This design was run with a modified .lib file in place of the original IHP SG13G2 PDK's. Gate delays, capacitances and power were changed (see the excerpt below), so these are not the results of the original IHP SG13G2. The PDK's .lef, .gds and wire RC files are unchanged.

<file path="src/rtl/ram_xfer_pkg.sv">
// Shared definitions for the RAM transfer engines: FSM state encoding and
// word-count width helper.
package ram_xfer_pkg;

    typedef enum logic [1:0] {
        StIdle  = 2'd0,
        StRead  = 2'd1,
        StDrain = 2'd2,
        StFin   = 2'd3
    } xfer_state_e;

    // A count must reach the full depth, so it needs one bit more than an address.
    function automatic int unsigned len_width(input int unsigned addr_w);
        return addr_w + 1;
    endfunction

endpackage

</file>
<file path="src/rtl/stream_out_reg.sv">
// Registered data/valid output stage of a valid/ready stream.
// A load takes priority over a clear; otherwise both outputs hold.
module stream_out_reg #(
    parameter int unsigned W = 8
) (
    input  logic         clk_i,
    input  logic         rst_i,
    input  logic         ld_i,
    input  logic         clr_i,
    input  logic [W-1:0] data_i,
    output logic [W-1:0] data_o,
    output logic         valid_o
);

    logic [W-1:0] data_q;
    logic         valid_q;

    always_ff @(posedge clk_i or posedge rst_i) begin
        if (rst_i) begin
            data_q  <= '0;
            valid_q <= 1'b0;
        end else if (ld_i) begin
            data_q  <= data_i;
            valid_q <= 1'b1;
        end else if (clr_i) begin
            valid_q <= 1'b0;
        end
    end

    assign data_o  = data_q;
    assign valid_o = valid_q;

endmodule

</file>
<file path="src/rtl/ram_rd_stream_fsm.sv">
// Read-side transfer engine: streams len words from an async-read RAM,
// starting at base_addr with modulo-depth wrap, over a valid/ready interface.
module ram_rd_stream_fsm
    import ram_xfer_pkg::*;
#(
    parameter int unsigned W    = 8,
    parameter int unsigned D    = 16,
    parameter int unsigned DLog = $clog2(D)
) (
    input  logic            clk_i,
    input  logic            rst_i,
    input  logic            start_i,
    input  logic [DLog-1:0] base_addr_i,
    input  logic [DLog:0]   len_i,
    output logic [DLog-1:0] addr_rd_o,
    input  logic [W-1:0]    ram_data_i,
    output logic [W-1:0]    m_data_o,
    output logic            m_valid_o,
    input  logic            m_ready_i,
    output logic            busy_o,
    output logic            done_o
);

    localparam int unsigned LenW = len_width(DLog);
    localparam logic [DLog-1:0] PtrLast = DLog'(D - 1);

    xfer_state_e     state_q, state_d;
    logic [DLog-1:0] ptr_q, ptr_d, ptr_inc;
    logic [LenW-1:0] rem_q, rem_d;
    logic            done_q;
    logic            ld, clr;

    // Depth need not be a power of two, so wrap explicitly.
    assign ptr_inc = (ptr_q == PtrLast) ? '0 : ptr_q + 1'b1;

    always_comb begin
        state_d = state_q;
        ptr_d   = ptr_q;
        rem_d   = rem_q;
        ld      = 1'b0;
        clr     = 1'b0;
        unique case (state_q)
            StIdle: begin
                if (start_i) begin
                    ptr_d   = base_addr_i;
                    rem_d   = len_i;
                    state_d = (len_i == '0) ? StFin : StRead;
                end
            end
            StRead: begin
                ld = (rem_q != '0) && (!m_valid_o || m_ready_i);
                if (ld) begin
                    ptr_d = ptr_inc;
                    rem_d = rem_q - 1'b1;
                    if (rem_q == LenW'(1)) begin
                        state_d = StDrain;
                    end
                end
            end
            StDrain: begin
                if (m_valid_o && m_ready_i) begin
                    clr     = 1'b1;
                    state_d = StFin;
                end
            end
            StFin: begin
                state_d = StIdle;
            end
            default: begin
                state_d = StIdle;
            end
        endcase
    end

    always_ff @(posedge clk_i or posedge rst_i) begin
        if (rst_i) begin
            state_q <= StIdle;
            ptr_q   <= '0;
            rem_q   <= '0;
            done_q  <= 1'b0;
        end else begin
            state_q <= state_d;
            ptr_q   <= ptr_d;
            rem_q   <= rem_d;
            // Pulse lands in the cycle after FIN, once the engine is idle again.
            done_q  <= (state_q == StFin);
        end
    end

    stream_out_reg #(
        .W (W)
    ) u_stream_out_reg (
        .clk_i   (clk_i),
        .rst_i   (rst_i),
        .ld_i    (ld),
        .clr_i   (clr),
        .data_i  (ram_data_i),
        .data_o  (m_data_o),
        .valid_o (m_valid_o)
    );

    assign addr_rd_o = ptr_q;
    assign busy_o    = (state_q != StIdle);
    assign done_o    = done_q;

endmodule
</file>
<file path="config.mk">
export PLATFORM = ihp-sg13g2
export DESIGN_NAME = ram_rd_stream_fsm
export DESIGN_NICKNAME = d
export VERILOG_FILES = /design/src/rtl/ram_xfer_pkg.sv /design/src/rtl/stream_out_reg.sv /design/src/rtl/ram_rd_stream_fsm.sv
export SDC_FILE = /design/constraint.sdc
export NUM_CORES = 1
export LEC_CHECK = 0
export ABC_AREA = 1
export BUFFER_PORTS_ARGS = -buffer_cell sg13g2_buf_2
export CORE_MARGIN = 22
export CORE_UTILIZATION = 49
export CTS_BUF_LIST = sg13g2_buf_4
export DETAILED_ROUTE_END_ITERATION = 10
export GPL_TIMING_DRIVEN = 0
export LIB_FILES = /design/modified/sg13g2_stdcell_typ_1p20V_25C.lib
export PLACE_DENSITY = 0.79
export SYNTH_ARGS = -nofsm -noshare
export SYNTH_HDL_FRONTEND = slang
export SYNTH_SLANG_ARGS = --single-unit
</file>
<file path="constraint.sdc">
create_clock -name clk_i -period 0.8 [get_ports clk_i]
set_input_delay 0.24 -clock clk_i [delete_from_list [all_inputs] [get_ports clk_i]]
set_output_delay 0.24 -clock clk_i [all_outputs]
set_load 0.005 [all_outputs]
</file>
<file path="ihp-sg13g2_excerpts/config.mk">
# Some lines of ihp-sg13g2/config.mk
# The design's config.mk overrides what is set with ?=.
export DONT_USE_CELLS += \
sg13g2_lgcp_1 \
sg13g2_sighold \
sg13g2_slgcp_1 \
sg13g2_dfrbp_2
export MIN_ROUTING_LAYER    ?= Metal2
export MAX_ROUTING_LAYER    ?= Metal5
</file>
<file path="ihp-sg13g2_excerpts/tech.lef">
# Some lines of ihp-sg13g2/lef/sg13g2_tech.lef
LAYER Metal1
  TYPE ROUTING ;
  DIRECTION HORIZONTAL ;
  PITCH 0.42 ;
  WIDTH 0.16 ;
END Metal1
LAYER Metal2
  TYPE ROUTING ;
  DIRECTION VERTICAL ;
  PITCH 0.48 ;
  WIDTH 0.20 ;
END Metal2
LAYER Metal3
  TYPE ROUTING ;
  DIRECTION HORIZONTAL ;
  PITCH 0.42 ;
  WIDTH 0.20 ;
END Metal3
LAYER Metal4
  TYPE ROUTING ;
  DIRECTION VERTICAL ;
  PITCH 0.48 ;
  WIDTH 0.20 ;
END Metal4
LAYER Metal5
  TYPE ROUTING ;
  DIRECTION HORIZONTAL ;
  PITCH 0.42 ;
  WIDTH 0.20 ;
END Metal5
# Some lines of ihp-sg13g2/lef/sg13g2_stdcell.lef
SITE CoreSite
  CLASS CORE ;
  SIZE 0.48 BY 3.78 ;
END CoreSite
</file>
<file path="ihp-sg13g2_excerpts/setRC.tcl">
# Some lines of ihp-sg13g2/setRC.tcl
# Resistance in kohm and capacitance in pF, per um of wire. Final timing uses extracted values instead.
set_layer_rc -layer Metal2 -resistance 2.53519E-03 -capacitance 1.69121E-04
set_layer_rc -layer Metal3 -resistance 1.54329E-03 -capacitance 1.82832E-04
set_layer_rc -layer Metal4 -resistance 6.31424E-04 -capacitance 1.66454E-04
set_layer_rc -layer Metal5 -resistance 6.84051E-04 -capacitance 8.57431E-05
set_wire_rc -signal -resistance 2.07259E-03 -capacitance 1.73072E-04
set_wire_rc -clock -resistance 2.48603E-03 -capacitance 1.44812E-04
</file>
<file path="ihp-sg13g2_excerpts/modified/cells.lib">
/* Modified .lib (not the original IHP SG13G2 values) */
/* Excerpt of the modified library that the flow read. Cells: for some kinds of gate, the type with
   the most total area after synthesis (run 1). It also covers part of the worst setup path after
   layout (run 1). Delay tables are given for some arcs of that path, cut to the rows and columns
   near its slews and loads. Where several tables fit an arc's edges, the slowest sets its delay;
   tables that set no delay on this path are left out. Further tables are examples, with their first
   few index points only. Everything else is left out. */
/* /design/modified/sg13g2_stdcell_typ_1p20V_25C.lib (modified) */
library (sg13g2_stdcell_typ_1p20V_25C) {
  delay_model : table_lookup;
  capacitive_load_unit (1,pf);
  leakage_power_unit : "1pW";
  time_unit : "1ns";
  voltage_unit : "1V";
  nom_voltage : 1.2;
  power_lut_template (POWER_7x7ds1) {
    variable_1 : input_transition_time;
    variable_2 : total_output_net_capacitance;
  }
  lu_table_template (TIMING_DELAY_7x7ds1) {
    variable_1 : input_net_transition;
    variable_2 : total_output_net_capacitance;
  }
  power_lut_template (passive_POWER_7x1ds1) {
    variable_1 : input_transition_time;
  }
  cell (sg13g2_a21oi_1) {
    area : 9.072;
    cell_leakage_power : 143.096;
    pin (Y) {
      direction : "output";
      function : "!((A1*A2)+B1)";
      max_capacitance : 0.3;
      internal_power () {
        related_pin : "B1";
        rise_power (POWER_7x7ds1) {
          index_1 ("0.0186, 0.0966, 0.174");
          index_2 ("0.001, 0.0234");
          values ( \
            "0.0035056, 0.00420504", \
            "0.00341268, 0.00381602", \
            "0.00365341, 0.00369635" \
          );
        }
      }
    }
    pin (A1) {
      direction : "input";
      capacitance : 0.00322489;
      rise_capacitance : 0.00319493;
      fall_capacitance : 0.00325485;
    }
    pin (A2) {
      direction : "input";
      capacitance : 0.00326295;
      rise_capacitance : 0.00331253;
      fall_capacitance : 0.00321338;
    }
    pin (B1) {
      direction : "input";
      capacitance : 0.00307977;
      rise_capacitance : 0.00315522;
      fall_capacitance : 0.00300434;
    }
  }
  cell (sg13g2_a21oi_2) {
    area : 14.5152;
    pin (Y) {
      direction : "output";
      function : "!((A1*A2)+B1)";
      max_capacitance : 0.6;
      timing () {
        related_pin : "A2";
        timing_sense : negative_unate;
        timing_type : combinational;
        cell_rise (TIMING_DELAY_7x7ds1) {
          index_1 ("0.0186, 0.0966");
          index_2 ("0.001, 0.0468");
          values ( \
            "0.0326371, 0.118863", \
            "0.0502711, 0.140068" \
          );
        }
      }
      timing () {
        related_pin : "B1";
        timing_sense : negative_unate;
        timing_type : combinational;
        when : "(A1 * !A2)";
        cell_rise (TIMING_DELAY_7x7ds1) {
          index_1 ("0.0186, 0.0966");
          index_2 ("0.001, 0.0468");
          values ( \
            "0.0257275, 0.113407", \
            "0.0422748, 0.135958" \
          );
        }
        cell_fall (TIMING_DELAY_7x7ds1) {
          index_1 ("0.0186, 0.0966");
          index_2 ("0.001, 0.0468");
          values ( \
            "0.012826, 0.0473023", \
            "0.0252559, 0.0767923" \
          );
        }
      }
    }
    pin (A1) {
      direction : "input";
      capacitance : 0.00621995;
      rise_capacitance : 0.00616118;
      fall_capacitance : 0.00627872;
    }
    pin (A2) {
      direction : "input";
      capacitance : 0.0065059;
      rise_capacitance : 0.00660336;
      fall_capacitance : 0.00640844;
    }
    pin (B1) {
      direction : "input";
      capacitance : 0.00603492;
      rise_capacitance : 0.00618637;
      fall_capacitance : 0.00588346;
    }
  }
  cell (sg13g2_and2_1) {
    area : 9.072;
    cell_leakage_power : 147.243;
    pin (X) {
      direction : "output";
      function : "(A*B)";
      max_capacitance : 0.3;
      timing () {
        related_pin : "A";
        timing_sense : positive_unate;
        timing_type : combinational;
        cell_rise (TIMING_DELAY_7x7ds1) {
          index_1 ("0.0186, 0.0966");
          index_2 ("0.001, 0.0234, 0.039");
          values ( \
            "0.0576788, 0.117521, 0.155543", \
            "0.0856839, 0.146373, 0.184329" \
          );
        }
      }
    }
    pin (A) {
      direction : "input";
      capacitance : 0.00256799;
      rise_capacitance : 0.00256981;
      fall_capacitance : 0.00256615;
    }
    pin (B) {
      direction : "input";
      capacitance : 0.00256148;
      rise_capacitance : 0.00261539;
      fall_capacitance : 0.00250757;
    }
  }
  cell (sg13g2_buf_4) {
    area : 14.5152;
    cell_leakage_power : 404.825;
    pin (X) {
      direction : "output";
      function : "A";
      max_capacitance : 1.2;
    }
    pin (A) {
      direction : "input";
      capacitance : 0.00518301;
      rise_capacitance : 0.00540288;
      fall_capacitance : 0.00496315;
    }
  }
  cell (sg13g2_buf_8) {
    area : 23.5872;
    pin (X) {
      direction : "output";
      function : "A";
      max_capacitance : 2.4;
      timing () {
        related_pin : "A";
        timing_sense : positive_unate;
        timing_type : combinational;
        cell_fall (TIMING_DELAY_7x7ds1) {
          index_1 ("0.0186, 0.0966");
          index_2 ("0.001, 0.1872");
          values ( \
            "0.0598888, 0.122155", \
            "0.0951881, 0.158603" \
          );
        }
      }
    }
    pin (A) {
      direction : "input";
      capacitance : 0.0119921;
      rise_capacitance : 0.0121924;
      fall_capacitance : 0.0117918;
    }
  }
  cell (sg13g2_dfrbpq_1) {
    area : 48.9888;
    cell_leakage_power : 479.885;
    pin (Q) {
      direction : "output";
      function : "IQ";
      max_capacitance : 0.3;
    }
    pin (CLK) {
      direction : "input";
      capacitance : 0.00337901;
      rise_capacitance : 0.00362261;
      fall_capacitance : 0.00309481;
      internal_power () {
        rise_power (passive_POWER_7x1ds1) {
          index_1 ("0.0186, 0.0966");
          values ( \
            "0.0159074, 0.0153511" \
          );
        }
      }
    }
    pin (D) {
      direction : "input";
      capacitance : 0.00173194;
      rise_capacitance : 0.00171963;
      fall_capacitance : 0.00174426;
    }
    pin (RESET_B) {
      direction : "input";
      capacitance : 0.00620573;
      rise_capacitance : 0.00621784;
      fall_capacitance : 0.00619562;
    }
    ff (IQ,IQN) {
      clear : "RESET_B'";
      clocked_on : "CLK";
      next_state : "D";
    }
  }
  cell (sg13g2_dfrbpq_2) {
    area : 50.8032;
    pin (Q) {
      direction : "output";
      function : "IQ";
      max_capacitance : 0.6;
      timing () {
        related_pin : "CLK";
        timing_sense : non_unate;
        timing_type : rising_edge;
        cell_fall (TIMING_DELAY_7x7ds1) {
          index_1 ("0.0186, 0.0966");
          index_2 ("0.001, 0.0468");
          values ( \
            "0.160124, 0.220002", \
            "0.196198, 0.256007" \
          );
        }
      }
    }
    pin (CLK) {
      direction : "input";
      capacitance : 0.00339045;
      rise_capacitance : 0.00363447;
      fall_capacitance : 0.00310577;
    }
    pin (D) {
      direction : "input";
      capacitance : 0.0017364;
      rise_capacitance : 0.00172426;
      fall_capacitance : 0.00174855;
    }
    pin (RESET_B) {
      direction : "input";
      capacitance : 0.00625948;
      rise_capacitance : 0.00627212;
      fall_capacitance : 0.00624895;
    }
    ff (IQ,IQN) {
      clear : "RESET_B'";
      clocked_on : "CLK";
      next_state : "D";
    }
  }
  cell (sg13g2_inv_1) {
    area : 5.4432;
    cell_leakage_power : 45.3623;
    pin (Y) {
      direction : "output";
      function : "!(A)";
      max_capacitance : 0.3;
      internal_power () {
        related_pin : "A";
        rise_power (POWER_7x7ds1) {
          index_1 ("0.0186, 0.0966");
          index_2 ("0.001, 0.0234");
          values ( \
            "0.00230792, 0.00296785", \
            "0.00230724, 0.00260049" \
          );
        }
      }
    }
    pin (A) {
      direction : "input";
      capacitance : 0.00324022;
      rise_capacitance : 0.0032987;
      fall_capacitance : 0.00318175;
    }
  }
  cell (sg13g2_inv_4) {
    area : 10.8864;
    pin (Y) {
      direction : "output";
      function : "!(A)";
      max_capacitance : 1.2;
      timing () {
        related_pin : "A";
        timing_sense : negative_unate;
        timing_type : combinational;
        cell_rise (TIMING_DELAY_7x7ds1) {
          index_1 ("0.0186, 0.0966");
          index_2 ("0.001, 0.0936, 0.156");
          values ( \
            "0.0113628, 0.0573985, 0.0869149", \
            "0.0211249, 0.0862403, 0.116899" \
          );
        }
      }
    }
    pin (A) {
      direction : "input";
      capacitance : 0.0126798;
      rise_capacitance : 0.0129072;
      fall_capacitance : 0.0124524;
    }
  }
  cell (sg13g2_nand2_1) {
    area : 7.2576;
    cell_leakage_power : 71.4961;
    pin (Y) {
      direction : "output";
      function : "!(A*B)";
      max_capacitance : 0.3;
    }
    pin (A) {
      direction : "input";
      capacitance : 0.00291479;
      rise_capacitance : 0.00295692;
      fall_capacitance : 0.00287266;
    }
    pin (B) {
      direction : "input";
      capacitance : 0.0030079;
      rise_capacitance : 0.00312699;
      fall_capacitance : 0.0028888;
    }
  }
  cell (sg13g2_nand2_2) {
    area : 10.8864;
    pin (Y) {
      direction : "output";
      function : "!(A*B)";
      max_capacitance : 0.6;
      timing () {
        related_pin : "A";
        timing_sense : negative_unate;
        timing_type : combinational;
        cell_fall (TIMING_DELAY_7x7ds1) {
          index_1 ("0.0186, 0.0966");
          index_2 ("0.001, 0.0468, 0.078");
          values ( \
            "0.0274814, 0.127202, 0.193035", \
            "0.0481776, 0.168186, 0.234819" \
          );
        }
      }
    }
    pin (A) {
      direction : "input";
      capacitance : 0.00564754;
      rise_capacitance : 0.00574106;
      fall_capacitance : 0.00555402;
    }
    pin (B) {
      direction : "input";
      capacitance : 0.00577026;
      rise_capacitance : 0.00601183;
      fall_capacitance : 0.00552869;
    }
  }
  cell (sg13g2_nor2_1) {
    area : 7.2576;
    cell_leakage_power : 72.1434;
    pin (Y) {
      direction : "output";
      function : "!(A+B)";
      max_capacitance : 0.3;
      timing () {
        related_pin : "A";
        timing_sense : negative_unate;
        timing_type : combinational;
        cell_rise (TIMING_DELAY_7x7ds1) {
          index_1 ("0.0186, 0.0966, 0.174");
          index_2 ("0.001, 0.0234, 0.039");
          values ( \
            "0.0339778, 0.140063, 0.212784", \
            "0.0531446, 0.165272, 0.238238", \
            "0.0635591, 0.187269, 0.261165" \
          );
        }
      }
    }
    pin (A) {
      direction : "input";
      capacitance : 0.00319271;
      rise_capacitance : 0.00316279;
      fall_capacitance : 0.00322264;
    }
    pin (B) {
      direction : "input";
      capacitance : 0.00306501;
      rise_capacitance : 0.00314241;
      fall_capacitance : 0.00298761;
    }
  }
}
</file>
# results with the modified .lib
# After elaboration in Yosys (flattened, before gate mapping)
# Index checks and enable logic that the tools add are counted.
dict set report word_totals {
  output_inout_bits 15
  in_bits 21
  elab_cells 47
  ff_bits 21
}
dict set report classes {
  eq_ne 9
  reduce_logical 12
  addsub 2
  mux 18
}
# op n
set ops {}
lappend ops {{4-bit two-way mux} 3}
lappend ops {{2-bit two-way mux} 5}
lappend ops {{5-bit two-way mux} 2}
lappend ops {{5-bit one-hot mux with 2 select lines} 1}
lappend ops {{2-bit != test, second input constant} 4}
lappend ops {{2-bit one-hot mux with 4 select lines} 1}
lappend ops {{4-bit one-hot mux with 2 select lines} 1}
lappend ops {{2-bit nonzero test} 3}
lappend ops {{5-bit by 1-bit equality test with 1-bit output, second input constant} 1}
lappend ops {{5-bit logical NOT} 1}
lappend ops {{1-bit two-way mux} 5}
lappend ops {{5-bit nonzero test} 1}
lappend ops {{5-bit by 1-bit subtractor with 5-bit output, second input constant} 1}
lappend ops {{4-bit by 1-bit adder with 4-bit output, second input constant} 1}
lappend ops {{2-bit equality test, second input constant} 2}
lappend ops {{4-bit equality test, second input constant} 1}
lappend ops {{4-bit AND reduction} 1}
lappend ops {{3-bit AND reduction} 1}
lappend ops {{2-bit by 1-bit equality test with 1-bit output, second input constant} 1}
lappend ops {{1-bit logical AND} 2}
lappend ops {{2-bit logical NOT} 1}
lappend ops {{1-bit logical NOT} 1}
lappend ops {{1-bit logical OR} 1}

# Longest topological paths before layout
# Gate-level depths: netlist (run 1).
dict set report logic_depth {
  depth_word 5
  ltp_mapped 9
  ltp_nobuf 8
}

# Cells and area by module
# From an unflattened synthesis (run 1), not the netlist that was laid out.
dict set report hier_totals {
  hier_cells 162
  hier_area_um2 2168.1
}
# module instances seq_area_each_um2 area_each_um2 cells_per_inst
set modules_own_cells {}
lappend modules_own_cells {ram_rd_stream_fsm 1 587.9 1516.7 124}
lappend modules_own_cells {stream_out_reg 1 440.9 651.4 38}

# Worst setup path after synthesis (run 1)
# No wires, ideal clock.
dict set report synth_timing {
  path_kind {flip-flop to flip-flop}
  startpoint {register state_q[1]}
  endpoint {register rem_q[3]}
  stages_incl_launch_ff 8
  slack_ns 0.061
  arrival_time_ns 0.626
  path_buffers 2
  synth_period_minus_slack_ns 0.739
  setup_time_ns 0.113
  t_required_ns 0.687
  cell_sequence {dfrbpq_1 > inv_4 > nand2_2 > buf_4 > buf_4 > a22oi_1 > nor3_1 > a21oi_1}
}
dict set report synth_via {
  elab_chain_len 3
  elab_cells_between_ends 7
  cone_classes {eq/ne (3); mux (1); reduce/logical (3)}
}
# element line
set synth_lines {}
lappend synth_lines {{start, declared} ram_rd_stream_fsm.sv:27} ;# xfer_state_e state_q, state_d;
lappend synth_lines {{start signal, assigned} ram_rd_stream_fsm.sv:77} ;# state_q <= StIdle;
lappend synth_lines {{start signal, assigned} ram_rd_stream_fsm.sv:82} ;# state_q <= state_d;
lappend synth_lines {{2-bit by 1-bit equality test with 1-bit output / 2-bit logical NOT (equally long branches)} ram_rd_stream_fsm.sv:42} ;# unique case (state_q)
lappend synth_lines {{2-bit != test (no source line) / 2-bit nonzero test (equally long branches)} --}
lappend synth_lines {{3-bit AND reduction (no source line)} --}
lappend synth_lines {{end signal, assigned} ram_rd_stream_fsm.sv:84} ;# rem_q <= rem_d;
lappend synth_lines {{end, declared} ram_rd_stream_fsm.sv:29} ;# logic [LenW-1:0] rem_q, rem_d;
# Several ways; a longest one is shown, not always the timed one.
# A chain may end at the register's enable or synchronous reset.

# Final worst setup path (run 1)
dict set report layout_timing {
  startpoint {register state_q[1]}
  endpoint {register rem_q[2]}
}
# Same word-level chain as after synthesis.

# Cells and area after synthesis (run 1), for the excerpt's cell types
# lib_cell n total_area_um2
set synth_cell_usage {}
lappend synth_cell_usage {dfrbpq_1 21 1028.8}
lappend synth_cell_usage {a21oi_1 33 299.4}
lappend synth_cell_usage {inv_1 35 190.5}
lappend synth_cell_usage {nor2_1 23 166.9}
lappend synth_cell_usage {buf_4 4 58.1}
lappend synth_cell_usage {nand2_1 7 50.8}
lappend synth_cell_usage {a21oi_2 2 29.0}
lappend synth_cell_usage {nand2_2 2 21.8}
lappend synth_cell_usage {inv_4 1 10.9}
lappend synth_cell_usage {and2_1 1 9.1}
lappend synth_cell_usage {{other types (11)} 24 250.2}
lappend synth_cell_usage {total 153 2115.4}

# Slew, load and delay along the final worst setup path (run 1)
# Extracted parasitics: loads include the wires, and delays are computed at the effective capacitance, not at the whole load.
dict set report layout_launch {
  path_kind {flip-flop to flip-flop}
  launch_clk_at_ns 0.1944
}
# lib_cell pins edges wire_delay_in_ns input_slew_ns fanout load_cap_pF cell_delay_ns
set layout_path_arcs {}
lappend layout_path_arcs {dfrbpq_2 CLK->Q rise->fall 0.0000 0.0485 3 0.0303 0.2122}
lappend layout_path_arcs {inv_4 A->Y fall->rise 0.0001 0.0564 3 0.0197 0.0272}
lappend layout_path_arcs {nand2_2 A->Y rise->fall 0.0003 0.0224 2 0.0227 0.0759}
lappend layout_path_arcs {buf_8 A->X fall->fall 0.0003 0.0779 2 0.0307 0.0967}
lappend layout_path_arcs {buf_16 A->X fall->fall 0.0004 0.0268 7 0.0532 0.0724}
lappend layout_path_arcs {buf_16 A->X fall->fall 0.0004 0.0243 3 0.0386 0.0688}
lappend layout_path_arcs {buf_16 A->X fall->fall 0.0005 0.0219 8 0.0471 0.0690}
lappend layout_path_arcs {buf_1 A->X fall->fall 0.0010 0.0232 1 0.0097 0.0723}
lappend layout_path_arcs {a21oi_2 B1->Y fall->rise 0.0002 0.0369 1 0.0105 0.0481}
lappend layout_path_arcs {a21oi_2 B1->Y rise->fall 0.0001 0.0454 1 0.0070 0.0224}
lappend layout_path_arcs {a21oi_2 A2->Y fall->rise 0.0001 0.0275 1 0.0035 0.0393}
dict set report layout_path_end {
  arrival_time_ns 1.0020
  t_required_ns 0.8875
  slack_ns -0.1145
}

# results with the modified .lib
==> results of run 1 <==
-- per-layer routing --
metal / global-route usage [%] / vias up / wire, um
Metal1: - / 634 / -
Metal5: 0 / - / 0
Metal3: 7.53 / 53 / 1880
Metal2: 18.2 / 609 / 3180
Metal4: 0 / 0 / 234
-- sequential cells by signal, indices dropped and copies added, names as in the netlist --
name                      flops
addr_rd_o                     4
u_stream_out_reg.valid_o      1
u_stream_out_reg.data_o       8
rem_q                         5
state_q                       2
done_o                        1
-- metrics by stage --
stage | utilization (%) | power, mW
2_1_floorplan | - | 1.94
3_3_place_gp | 58.0 | 1.98
3_5_place_dp | 59.4 | 1.99
4_1_cts | 69.0 | 2.51
5_1_grt | 71.7 | 2.56
6_report | 71.7 | 2.51
-- cell families after synthesis --
kind of cell | Yosys count | synth area share, %
buffers and inverters | 41 | 12.6
AO/OA/AOI/OAI | 41 | 18.7
flip-flops | 21 | 48.6
AND/OR/NAND/NOR | 50 | 20.1
-- final timing paths --
kind                                                               end  cells past startpoint                                   start  slack (ns)
worst max-delay path                              rem_q[2]$_DFFE_PP0P_                     10                  state_q[1]$_DFFE_PP0P_       -0.11
worst min-delay path            u_stream_out_reg.data_o[5]$_DFFE_PP0P_                      3                           ram_data_i[5]        0.20
worst max register to register                    rem_q[2]$_DFFE_PP0P_                     10                  state_q[1]$_DFFE_PP0P_       -0.11
worst min register to register  u_stream_out_reg.data_o[1]$_DFFE_PP0P_                      2  u_stream_out_reg.data_o[1]$_DFFE_PP0P_        0.26
max in group asynchronous                     addr_rd_o[1]$_DFFE_PP0P_                      3                                   rst_i        0.24
min in group asynchronous       u_stream_out_reg.data_o[2]$_DFFE_PP0P_                      3                                   rst_i        0.45
-- cell usage after synthesis, drive strengths merged --
library cell	instances	share of area, %
buf	4	2.7
dfrbpq	21	49
nor3	8	3.8
nor4	1	0.51
inv	37	9.9
nand2b	2	1.1
and2	1	0.43
a21o	1	0.60
a21oi	35	16
a22oi	5	2.6
nand3	1	0.43
nor2	27	9.9
nand2	9	3.4
nor2b	1	0.43
-- final cells by class --
cell class | instances | area, um^2
inverters | 37 | 214
multi-input cells | 91 | 924
repair buffers | 59 | 640
flip-flops and latches | 21 | 1030
clock inverters | 3 | 16.3
fillers | 195 | 1190
plain buffers | 4 | 107
clock buffers | 5 | 72.6
-- power groups by stage --
stage / combinational [mW] / clock (mW) / sequential (mW)
detailed placement: 0.0750 / 0 / 1.91
global route: 0.0880 / 0.583 / 1.89
CTS: 0.0778 / 0.546 / 1.89
finish: 0.0814 / 0.536 / 1.89
floorplan: 0.0308 / 0 / 1.91
global placement: 0.0694 / 0 / 1.91
-- critical path: cells and delay by family (launching register included) --
kind / cells / cell delay (ns)
AOI/OAI and AO/OA: 3 / 0.11
buffers and inverters: 6 / 0.41
DFF: 1 / 0.21
and+or+nand+nor: 1 / 0.08
-- what timing repair did --
action,in CTS,in global routing
endpoints found under the setup margin,18,20
hold buffers,0,0
setup buffers,13,3
resized for setup,27,20
pin swaps,6,6
==> key figures, run 1 <==
Global route
  • Initial antenna violation count: 0
  • Overflow after GRT: 0
  • Vias in the first global route: ~1200
  • First-pass GRT wire length: 7950 um
  • Largest net degree at the start of global routing: 9
  • All-Layer GR Usage: under 10%

Yosys
  • Share of the yosys chip area belonging to registers: about 50%
  • Mapped cell area: 0.00212 mm^2
  • Yosys warning count: 1
  • Library cells used by synthesis: 21
  • Post-Synthesis Net Count: around 170
  • FF+latch count, synth: 21
  • Post-Syn Instances: approximately 150
  • Average cell area after synthesis: 13.8 um^2

Clocking
  • Total CTS buffers: 5
  • Htree depth: 2
  • CTS Buffer Depth: 2
  • CTS root buf: buf_4
  • Sink Count: 21
  • CTS tree: built
  • Worst-skew pair later-pin latency: 0.19 ns
  • Clock-pin slew on the worst setup and hold paths: about 0.050 ns

Cells and area
  • Nets: 240
  • Area grow syn2layout: 42.2%
  • Commonest non-fill, non-tap cells in the layout: inv_1 (37), buf_2 (36), a21oi_1 (24)
  • Fraction of layout cells with a size suffix above 1: ~39%
  • Fin cells: between 200 and 250
  • Commonest non-fill, non-tap cell in the layout: inv_1
  • Finished Cell Area: 0.00301 mm^2
  • Inserted Diodes: 0

STA
  • Min Hold Slack: a little under 0.2 ns
  • Hold Vio Cnt, Final: 0
  • Slew @ Worst Pin: 0.256 ns
  • Final TNS setup: -0.981 ns
  • Max-fanout violation count: 0
  • Setup WS post-layout: -0.114 ns
  • RSZ-0062 raised after global routing: yes
  • Final period util: 114%
  • Setup Skew: between 0.005 and 0.006 ns
  • Fmax: between 1000 and 1500 MHz
  • Tmin final: slightly above 0.9 ns
  • # setup viols final: 16
  • Slew HR: around nine tenths
  • Final Slew Violations: 0

Detailed routing
  • Initial DRT Pass Iterations: 4
  • Via/cell ratio: 5.89
  • 1st-iter DRT viols: 114
  • Post-route ant nets: 0
  • Vias: 1296
  • Drt wl/cell: between 20 and 25 um
  • DRT Wirelength: around 5300 um
  • Residual DRC: 0

Pwr
  • Clock power frac: around a fifth
  • Sequential Power Share: between 70% and 80%
  • Max rail drop VDD: around 0.0045 V
  • Leak Pwr: between 90 and 100 nW
  • PwrDens: 834 mW/mm^2
  • Pint: 2.18 mW
  • Sw Share: about an eighth
  • P_sw: roughly 0.33 mW
  • Combinational Power Share: under 10%

Setup path
  • Worst Setup End Kind: register
  • Slowest CP cell: dfrbpq_2
  • Critical Path Source Type: register
  • Crit Path Class: register to register
  • Critical Path AT: 1.00 ns
  • CP peak stage delay: 0.21 ns
  • Data required, critical path: between 0.8 and 0.9 ns
  • Cells along the critical path: inv_4 -> nand2_2 -> buf_8 -> buf_16 -> buf_16 -> buf_16 -> buf_1 -> a21oi_2 -> a21oi_2 -> a21oi_2
  • Worst-path maximum fanout: 8

Floorplanning
  • TAP cells: 0
  • Core area: around 0.0042 mm^2
  • Rows: 17
  • Die W: roughly 110 um
  • Initial Utilization: between 50% and 60%
  • Die area: 0.0120 mm^2
  • Die Ht: roughly 110 um
  • I/O pin total: 36

Placed design
  • DP HPWL: around 3700 um
  • Dpl cells: between 150 and 200
  • DP Area: 0.00249 mm^2
  • Post-Place Setup Slack: -0.337 ns
  • Final weighted congestion in routability-driven placement: around 0.50
  • Port Buffers: 35

Run status
  • Failing checks: negative setup slack
  • Run status: finished with violations

Worst hold path
  • Hold WC Path Type: input port to register

Job
  • Max-Cap Viols: 0
Power figures use the tool's default switching activity.
==> run 2: changes to the inputs <==
--- a/config.mk
+++ b/config.mk
@@ -13,6 +13,7 @@
 export DETAILED_ROUTE_END_ITERATION = 10
 export GPL_TIMING_DRIVEN = 0
 export LIB_FILES = /design/modified/sg13g2_stdcell_typ_1p20V_25C.lib
+export MAX_ROUTING_LAYER = Metal4
 export PLACE_DENSITY = 0.79
 export SYNTH_ARGS = -nofsm -noshare
 export SYNTH_HDL_FRONTEND = slang
# results with the modified .lib
==> key figures, run 2 (synthesized netlist as in run 1, its figures left out) <==
Setup path
  • Cells along the critical path: inv_4 -> nand2_2 -> buf_8 -> buf_16 -> buf_16 -> buf_16 -> buf_1 -> a21oi_2 -> a21oi_2 -> a21oi_2
  • Slowest CP cell: dfrbpq_2
  • Worst Setup End Kind: register
  • R2r startpoint: state_q[1]$_DFFE_PP0P_
  • R2r endpoint: rem_q[2]$_DFFE_PP0P_
  • Critical Path Source Type: register
  • Reg2Reg Depth: 10 (unchanged)
  • CP peak stage delay: 0.21 ns (about the same)
  • Crit path buffers/inverters: 6 (unchanged)
  • CP Depth: 10 (unchanged)
  • Worst-path maximum fanout: 8 (unchanged)
  • Critical Path AT: 1.00 ns (about the same)
  • R2R Setup Slk: -0.11 ns (about the same)
  • Data required, critical path: 0.89 ns (about the same)
  • Worst path top cell family by delay: buffers and inverters
  • Crit Path Class: register to register

Global route
  • Vias in the first global route: 1214 (+1.3%)
  • Initial antenna violation count: 0 (unchanged)
  • First-pass GRT wire length: 8010 um (+0.73%)
  • Overflow after GRT: 0 (unchanged)
  • Largest net degree at the start of global routing: 9 (unchanged)
  • All-Layer GR Usage: 8.49% (+2.4 points)

Clocking
  • Total CTS buffers: 5 (unchanged)
  • Sink Count: 21 (unchanged)
  • Htree depth: 2 (unchanged)
  • CTS root buf: buf_4
  • Worst-skew pair later-pin latency: 0.19 ns (about the same)
  • CTS Buffer Depth: 2 (unchanged)
  • CTS tree: built
  • CTS hold repair buffers: 0 (unchanged)
  • Clock-pin slew on the worst setup and hold paths: 0.05 ns (about the same)

Floorplanning
  • Die area: 0.0120 mm^2 (unchanged)
  • Initial Utilization: 50.4% (unchanged)
  • Die Ht: 110 um (unchanged)
  • Core area: 0.00419 mm^2 (unchanged)
  • TAP cells: 0 (unchanged)
  • Rows: 17 (unchanged)
  • Die W: 110 um (unchanged)
  • I/O pin total: 36 (unchanged)

Pwr
  • PwrDens: 834 mW/mm^2 (about the same)
  • Combinational Power Share: 3.2% (about the same)
  • Leak Pwr: 98.9 nW (unchanged)
  • Pint: 2.18 mW (about the same)
  • Sequential Power Share: 75.4% (about the same)
  • Max rail drop VDD: 0.00448 V (about the same)
  • Sw Share: 13.2% (+0.047 points)
  • P_sw: 0.330 mW (+0.41%)
  • Clock power frac: 21.4% (about the same)

STA
  • Setup Skew: 0.00502 ns (-0.000692 ns)
  • Slew @ Worst Pin: 0.253 ns (-0.00334 ns)
  • # setup viols final: 16 (unchanged)
  • Tmin final: 0.911 ns (-0.00304 ns)
  • Final period util: 114% (-0.38 points)
  • RSZ-0062 raised after global routing: yes
  • Slew HR: 89.9% (+0.13 points)
  • Fmax: 1100 MHz (+0.33%)
  • Final Slew Violations: 0 (unchanged)
  • Setup WS post-layout: -0.111 ns (+0.00303 ns)
  • Hold Vio Cnt, Final: 0 (unchanged)
  • Max-fanout violation count: 0 (unchanged)

Placed design
  • DP HPWL: 3660 um (unchanged)
  • Final weighted congestion in routability-driven placement: 0.622 (+24%)
  • Port Buffers: 35 (unchanged)
  • Post-Place Setup Slack: -0.337 ns (unchanged)

Worst hold path
  • WHS Path Cells: 3 (unchanged)
  • Min-delay src: ram_data_i[5]
  • Hold EP: u_stream_out_reg.data_o[5]$_DFFE_PP0P_
  • Hold WC Path Type: input port to register

Detailed routing
  • 1st-iter DRT viols: 103 (-9.6%)
  • Drt wl/cell: 24.1 um (+0.15%)
  • Vias: 1279 (-1.3%)
  • DRT Wirelength: 5300 um (+0.15%)
  • Initial DRT Pass Iterations: 4 (unchanged)
  • Post-route ant nets: 0 (unchanged)
  • Residual DRC: 0 (unchanged)
  • Via/cell ratio: 5.81 (-1.3%)

Cells and area
  • Fraction of layout cells with a size suffix above 1: 38.6% (unchanged)
  • Commonest non-fill, non-tap cell in the layout: inv_1
  • Max FFs per register: 8 (unchanged)
  • Final Util: 71.7% (unchanged)
  • Area grow syn2layout: 42.2% (unchanged)
  • Inserted Diodes: 0 (unchanged)
  • Nets: 240 (unchanged)
  • Commonest non-fill, non-tap cells in the layout: inv_1 (37), buf_2 (36), a21oi_1 (24)

Job
  • Max-Cap Viols: 0 (unchanged)

Run status
  • Run status: finished with violations
  • Failing checks: negative setup slack
## run 2: power by group through the flow
stage                     clock network [mW]  registers, mW  logic (mW)
after floorplan                            0           1.91      0.0308
after global placement                     0           1.91      0.0694
after detailed placement                   0           1.91      0.0750
after CTS                              0.546           1.89      0.0778
after global routing                   0.585           1.89      0.0880
final                                  0.537           1.89      0.0814
## run 2: area by class of cell
cell class              instances  area [um^2]
inverters                      37          214
flip-flops and latches         21         1030
fillers                       195         1190
repair buffers                 59          640
multi-input cells              91          924
clock buffers                   5         72.6
clock inverters                 3         16.3
plain buffers                   4          107
## run 2: metrics by stage
stage	hold WS (ns)	total power [mW]	std cells	instance area [um^2]	setup TNS (ns)
final	0.197	2.51	220	3010	-0.991
after global routing	0.188	2.56	220	3010	-1.81
after CTS	0.191	2.51	217	2890	-0.619
after detailed placement	0.246	1.99	196	2490	-4.32
after global placement	0.242	1.98	188	2430	-2.13
after floorplan	0.238	1.94	153	2120	0
## run 2: worst max path at each step
stage,from,to
3_5_place_dp,state_q[1]$_DFFE_PP0P_,rem_q[3]$_DFFE_PP0P_
2_1_floorplan,state_q[1]$_DFFE_PP0P_,rem_q[3]$_DFFE_PP0P_
3_3_place_gp,rst_i,addr_rd_o[1]$_DFFE_PP0P_
4_1_cts,state_q[1]$_DFFE_PP0P_,rem_q[1]$_DFFE_PP0P_
6_report,state_q[1]$_DFFE_PP0P_,rem_q[2]$_DFFE_PP0P_
5_1_grt,state_q[1]$_DFFE_PP0P_,rem_q[2]$_DFFE_PP0P_
## run 2: metal layers
metal   global-route usage (%)  wire length (um)
Metal2                    18.4              3180
Metal3                    7.47              1870
Metal4                       0               250
Metal5                       -                 0
## run 2: worst reg2reg max path, delay by kind of cell (launching register included)
kind,cells,stage delay (ns)
AO/OA/AOI/OAI,3,0.11
flip-flops,1,0.21
buffers and inverters,6,0.41
AND/OR/NAND/NOR,1,0.08
## run 2: repair_timing
action | in CTS | in global routing
setup buffers | 13 | 3
pin swaps | 6 | 6
endpoints found under the setup margin | 18 | 20
gates resized for setup | 27 | 20
